### config.mk
export PLATFORM = asap7
export DESIGN_NAME = inv_player
export DESIGN_NICKNAME = d
export VERILOG_FILES = /design/src/rtl/inv_player.sv
export SDC_FILE = /design/constraint.sdc
export NUM_CORES = 2
export LEC_CHECK = 0
export ABC_AREA = 1
export BUFFER_PORTS_ARGS = -buffer_cell BUFx2_ASAP7_75t_R
export CAP_MARGIN = 15
export CORE_ASPECT_RATIO = 0.75
export CORE_UTILIZATION = 55
export CORNER = TC
export CTS_CLUSTER_DIAMETER = 15
export CTS_CLUSTER_SIZE = 8
export DETAILED_ROUTE_END_ITERATION = 10
export PLACE_DENSITY = 0.78
export RECOVER_POWER = 100
export SETUP_SLACK_MARGIN = 2.0
export SYNTH_ARGS = -nofsm -noshare
export SYNTH_HDL_FRONTEND = slang
export SYNTH_SLANG_ARGS = --single-unit
### constraint.sdc
# times in ps, capacitances in fF
create_clock -name clk -period 770 [get_ports clk]
set_input_delay 154 -clock clk [delete_from_list [all_inputs] [get_ports clk]]
set_output_delay 154 -clock clk [all_outputs]
set_load 1 [all_outputs]
### src/rtl/inv_player.sv
// Inverse Spongent pLayer: bit i moves to (4*i) mod (NBITS-1), MSB stays put.
// Default build scatters CHUNK bits per cycle; define INV_PLAYER_PARALLEL_EN for a single-cycle permute.
module inv_player #(
    parameter int NBITS = 264,
    parameter int CHUNK = 8
) (
    input  logic             clk,
    input  logic             rst,
    input  logic             start,
    input  logic [NBITS-1:0] state_in,
    output logic             busy,
    output logic             done,
    output logic [NBITS-1:0] state_out
);

    localparam int NSBOX = NBITS / CHUNK;
    localparam int IDX_W = (NSBOX > 1) ? $clog2(NSBOX) : 1;
    localparam logic [IDX_W-1:0] LAST_IDX = IDX_W'(NSBOX - 1);

    typedef enum logic [1:0] {
        IDLE = 2'd0,
        RUN  = 2'd1,
        DONE = 2'd2
    } state_t;

    state_t             r_state;
    state_t             w_next_state;
    logic [NBITS-1:0]   r_in;
    logic [NBITS-1:0]   r_work;
    logic [NBITS-1:0]   r_out;
    logic               r_done;
    logic [IDX_W-1:0]   r_index;
    logic [NBITS-1:0]   w_scatter;
    logic [NBITS-1:0]   w_result;

    // Destination of input bit i; only ever called with loop constants, so it folds away.
    function automatic int dest(input int i);
        if (i == NBITS - 1) begin
            return i;
        end
        return (4 * i) % (NBITS - 1);
    endfunction

    always_ff @(posedge clk) begin
        if (!rst) begin
            r_state <= IDLE;
        end else begin
            r_state <= w_next_state;
        end
    end

    always_comb begin
        w_next_state = r_state;
        case (r_state)
            IDLE: begin
                if (start) begin
`ifdef INV_PLAYER_PARALLEL_EN
                    w_next_state = DONE;
`else
                    w_next_state = RUN;
`endif
                end
            end
            RUN: begin
                if (r_index == LAST_IDX) begin
                    w_next_state = DONE;
                end
            end
            DONE:    w_next_state = IDLE;
            default: w_next_state = IDLE;
        endcase
    end

    always_comb begin
        busy = (r_state != IDLE);
    end

    // Only the chunk selected by r_index lands this cycle; all other bits keep their value.
    always_comb begin
        w_scatter = r_work;
        for (int i = 0; i < NBITS; i++) begin
            if (r_index == IDX_W'(i / CHUNK)) begin
                w_scatter[dest(i)] = r_in[i];
            end
        end
    end

`ifdef INV_PLAYER_PARALLEL_EN
    always_comb begin
        w_result = '0;
        for (int i = 0; i < NBITS; i++) begin
            w_result[dest(i)] = r_in[i];
        end
    end
`else
    always_comb begin
        w_result = r_work;
    end
`endif

    always_ff @(posedge clk) begin
        if (!rst) begin
            r_in    <= '0;
            r_work  <= '0;
            r_out   <= '0;
            r_done  <= 1'b0;
            r_index <= '0;
        end else begin
            r_done <= (r_state == DONE);
            case (r_state)
                IDLE: begin
                    if (start) begin
                        r_in    <= state_in;
                        r_work  <= '0;
                        r_index <= '0;
                    end
                end
                RUN: begin
                    r_work <= w_scatter;
                    if (r_index != LAST_IDX) begin
                        r_index <= r_index + 1'b1;
                    end
                end
                DONE: begin
                    r_out <= w_result;
                end
                default: begin
                    r_index <= '0;
                end
            endcase
        end
    end

    assign done      = r_done;
    assign state_out = r_out;

endmodule

# After elaboration in Yosys (flattened, before gate mapping)
# Cells that the tools add are included.
[classes] bitwise=1 addsub=1 eq_ne=70 n_reduce_logical=40 mux=272
[op_table] operator="264-bit case mux with 2 select lines" count=1
[op_table] operator="1-bit two-way mux" count=264
[op_table] operator="264-bit two-way mux" count=1
[op_table] operator="3-bit AND reduction" count=34
[op_table] operator="6-bit by 5-bit equality test with 1-bit output (second input constant)" count=16
[op_table] operator="2-bit inequality test (second input constant)" count=35
[op_table] operator="6-bit by 4-bit equality test with 1-bit output (second input constant)" count=8
[op_table] operator="6-bit by 3-bit equality test with 1-bit output (second input constant)" count=4
[op_table] operator="6-bit case mux with 3 select lines" count=1
[op_table] operator="6-bit by 2-bit equality test with 1-bit output (second input constant)" count=2
[op_table] operator="6-bit two-way mux" count=2
[op_table] operator="6-bit by 1-bit adder with 6-bit output (second input constant)" count=1
[op_table] operator="6-bit by 1-bit equality test with 1-bit output (second input constant)" count=1
[op_table] operator="6-bit equality test (second input constant)" count=1
[op_table] operator="6-bit zero test" count=1
[op_table] operator="6-bit inequality test (second input constant)" count=1
[op_table] operator="2-bit two-way mux" count=2
[op_table] operator="2-bit case mux with 2 select lines" count=1
[op_table] operator="2-bit AND reduction" count=2
[op_table] operator="2-bit nonzero test" count=2
[op_table] operator="2-bit by 1-bit equality test with 1-bit output (second input constant)" count=1
[op_table] operator="2-bit equality test (second input constant)" count=1
[op_table] operator="2-bit zero test" count=1
[op_table] operator="1-bit inverter" count=1
[word_totals] regBits=801 in_bits=267 out_inout_bits=266

# Longest topological paths before layout
[logic_depth] word_depth=3 mapped_depth=9

# Worst setup path after synthesis
# Ideal clock, no wire load.
[synth_path] path_kind="input-to-reg" start="input port start" end="register r_work[118]" path_stages=7 path_slack_ps=430.2 setup_ps=20.7 t_required_ps=749.3 t_arrival_ps=319.1 cell_sequence="INVx1 NOR2x2 BUFx3 BUFx4f AOI21x1 AOI21x1 NOR2x1"
[synth_via] elab_chain_cells=2
[synth_lines] element="start, declared" line_no="9" source="input logic start,"
[synth_lines] element="2-bit inequality test (no line)"
[synth_lines] element="3-bit AND reduction (no line)"
[synth_lines] element="end signal, assigned" line_no="119" source="r_work <= w_scatter;"
[synth_lines] element="end, declared" line_no="29" source="logic [NBITS-1:0] r_work;"
# Every way passes these cells.
# A chain may end at the register's enable or synchronous reset.

# Worst setup path in the final report
[layout_path] start="register r_state[1]" end="register r_out[83], in the netlist state_out[83]"
[layout_via] elab_chain_cells=1
[layout_lines] element="start, declared" line_no="26" source="state_t r_state;"
[layout_lines] element="start signal, assigned" line_no="48" source="r_state <= w_next_state;"
[layout_lines] element="2-bit equality test" line_no="110" source="case (r_state)"
[layout_lines] element="end signal, assigned" line_no="125" source="r_out <= w_result;"
[layout_lines] element="end, declared" line_no="30" source="logic [NBITS-1:0] r_out;"
# Every way passes these cells.

==> reports/metrics.cfg <==
[worst_setup_path]
crit_start=r_state[1]
crit_slowest_cell=BUFx2
cp.depth=4
r2r_end=state_out[83]
crit_fanout=142
path_cells=INVx1, NAND2x1, BUFx2, OA211x2
rrSetupSlack_ps=128
critPathTopFamily=buffers and inverters
cp-start-kind=flip-flop
cpPeakStageDelay_ps=232
path_buf_inv=2
endpoint=state_out[83]
cp-end-kind=flip-flop
worst_ep_arrival_time_ps=728
r2r_start=r_state[1]
critPathKind=flip-flop to flip-flop
required_ps=856
ff2ff_path_depth=4

[yosys]
async_flop_share_pct=0
yosys_most_used_dff=DFFHQNx1
synth_adder_area_share_pct=0
synth_xor_area_share_pct=0.03216
synthTopCellsByCount=801 x DFFHQNx1, 743 x NAND2x1, 652 x INVx1, 429 x OA211x2, 284 x NOR2x1
avgSynthCellArea_um2=0.1291
synth_comb_area_leader=compound AO/OA/AOI/OAI gates
yosysTopAreaCellShare_pct=46.84
synthCells=3862
syn_nets=4129
synth-seq-cells=801
yosys.cell_types.count=24
synth-compound-area-share_pct=24.32
synth_area_um2=498.7
yosys.area_share.simple_pct=19.23
synthMostInstantiatedCell=DFFHQNx1
synth_area_leaders=DFFHQNx1 47%, NAND2x1 13%, OA211x2 10%, AOI21x1 6.5%, INVx1 5.7%
yosysSeqAreaShare_pct=46.84
yosysWarnings=1
yosysTopAreaCell=DFFHQNx1

[sta]
fmax_ghz=1.558
setup_viol=0
hold_viol_final=0
period_share_pct=83.36
slew_headroom_pct=-124.4
rsz0062_at_grt=no
setup_tns_ps=0
slew_viol_final=531
period_needed_ps=641.9
skew_ps=13.01
worstMarginPinSlew_ps=718.2

[clock_network]
holdBufCountCts=0
clockBufferDepth=3
cts.sinks=801
cts_buffers=110
clk_latency_ps=113
h-tree-depth=3
postCtsSetupBuffers=0
clkTransAtPathRegs_ps=11
cts_root_buf=BUFx8
post_cts_resized=0
cts_tree=built

[grt]
overflow=0
track_usage_pct=12.52
grt_first_pass_wirelength_mm=16.66
grt_pass1_vias=30352
grt_max_degree=190

[final_layout]
fin_cells=4535
area_growth_pct=13.46
antenna_cells_inserted=0
drive_above_1_share_pct=31.56
utilization_pct=62.87
n_fill_cell=4504
regArea_um2=233.6
multi_input_area_um2=217.0
nets=4554

[power]
fin_total_pwr_w=0.003159
peakVddDrop_mv=2.833
p_leak_nw=522.9
power_density_nw_per_um2=5583

[detailed_routing]
routed_wl_mm=11.03
drcViolationCount=0
num_vias=33452
dr.first_iter.drc_count=857
ant_nets=0
viasPerCell=7.376
drtPass1Iterations=4
wl_per_cell_um=2.432

[run_status]
violations=max-capacitance violations, max-slew violations
status=complete, but fails checks

[min_path]
min-delay-path-class=flip-flop to flip-flop

[placed_design]
gp_congestion=0.5630
io_buffer_count=532
post-dp-hpwl_mm=7.382
placedCellCount=4415

[die]
die_y_um=28.08
coreArea_um2=900.0
die_x_um=36.77
ios=533
die_area_um2=1032
start_util_pct=55.41
rows=96

[job]
drv_cap=1

[state kept, by name, indices dropped and copies added, names as in the netlist]
name	count
r_in	264
done	1
r_state	2
state_out	264
r_work	264
r_index	6
[how the worst min path moves through the flow]
stage / from / to / depth (start not counted)
5_1_grt: state_in[192] / r_in[192] / 2
3_5_place_dp: r_index[5] / r_index[5] / 1
4_1_cts: r_in[182] / r_work[202] / 3
2_1_floorplan: r_index[5] / r_index[5] / 1
6_report: r_in[180] / r_work[194] / 3
3_3_place_gp: r_index[5] / r_index[5] / 1
[metrics by stage]
stage               hold WS, ps  cell area, µm²  setup WS, ps
finish                    58.05           565.8         128.1
floorplan                 60.24           498.7         430.2
detailed placement        64.95           529.7         211.6
global route              58.40           565.8         109.2
global placement          63.98           529.7         222.2
CTS                       57.14           566.6         217.1
[placed cells by master, fill, tap and decap left out, drive strengths merged]
cell type / instances
CKINVDC: 4
BUF: 682
OA211: 429
OA21: 200
AOI21: 279
OR3: 9
AND4: 4
AND3: 1
AND2: 32
DFFHQN: 801
AO21: 5
NOR2: 287
XOR2: 1
OAI21: 153
NAND3: 5
NAND2: 747
INV: 655
[worst register-to-register path: stages (launching register included)]
cell and delay, ps:
DFFHQNx1 79, INVx1 37, NAND2x1 59, BUFx2 234, OA211x2 210
[area by class of cell]
type,instances,share of cell area (%)
clock buffers,114,6.187
clock inverters,5,0.3376
inverters,654,5.089
multi-input cells,2152,38.34
flip-flops and latches,801,41.28
well taps,241,1.242
repair buffers,568,7.519
[report_power, final]
part / total [W] / internal (W) / switching (W)
Clock: 0.00151 / 0.000970 / 0.000538
Combinational: 0.000308 / 0.000122 / 0.000186
Sequential: 0.00134 / 0.00131 / 0.0000284
Total: 0.00316 / 0.00241 / 0.000752
[kinds of logic (layout without fill, tap and decap cells)]
family	Yosys count	in the layout
and+or+nand+nor	1085	1085
xor gates and xnor gates	1	1
buffers and inverters	909	1341
AOI/OAI and AO/OA	1066	1066
DFF	801	801
[metal layers]
layer / global-route usage [%] / vias to the layer above / wire length (µm)
M1: - / 13050 / -
M2: 30.89 / 17874 / 4415
M3: 23.66 / 2029 / 5013
M4: 3.726 / 491 / 1123
M5: 3.336 / 6 / 475
M6: 0 / 2 / 0
M7: 0 / - / 0
No activity file was read; power rests on OpenSTA's default activity.
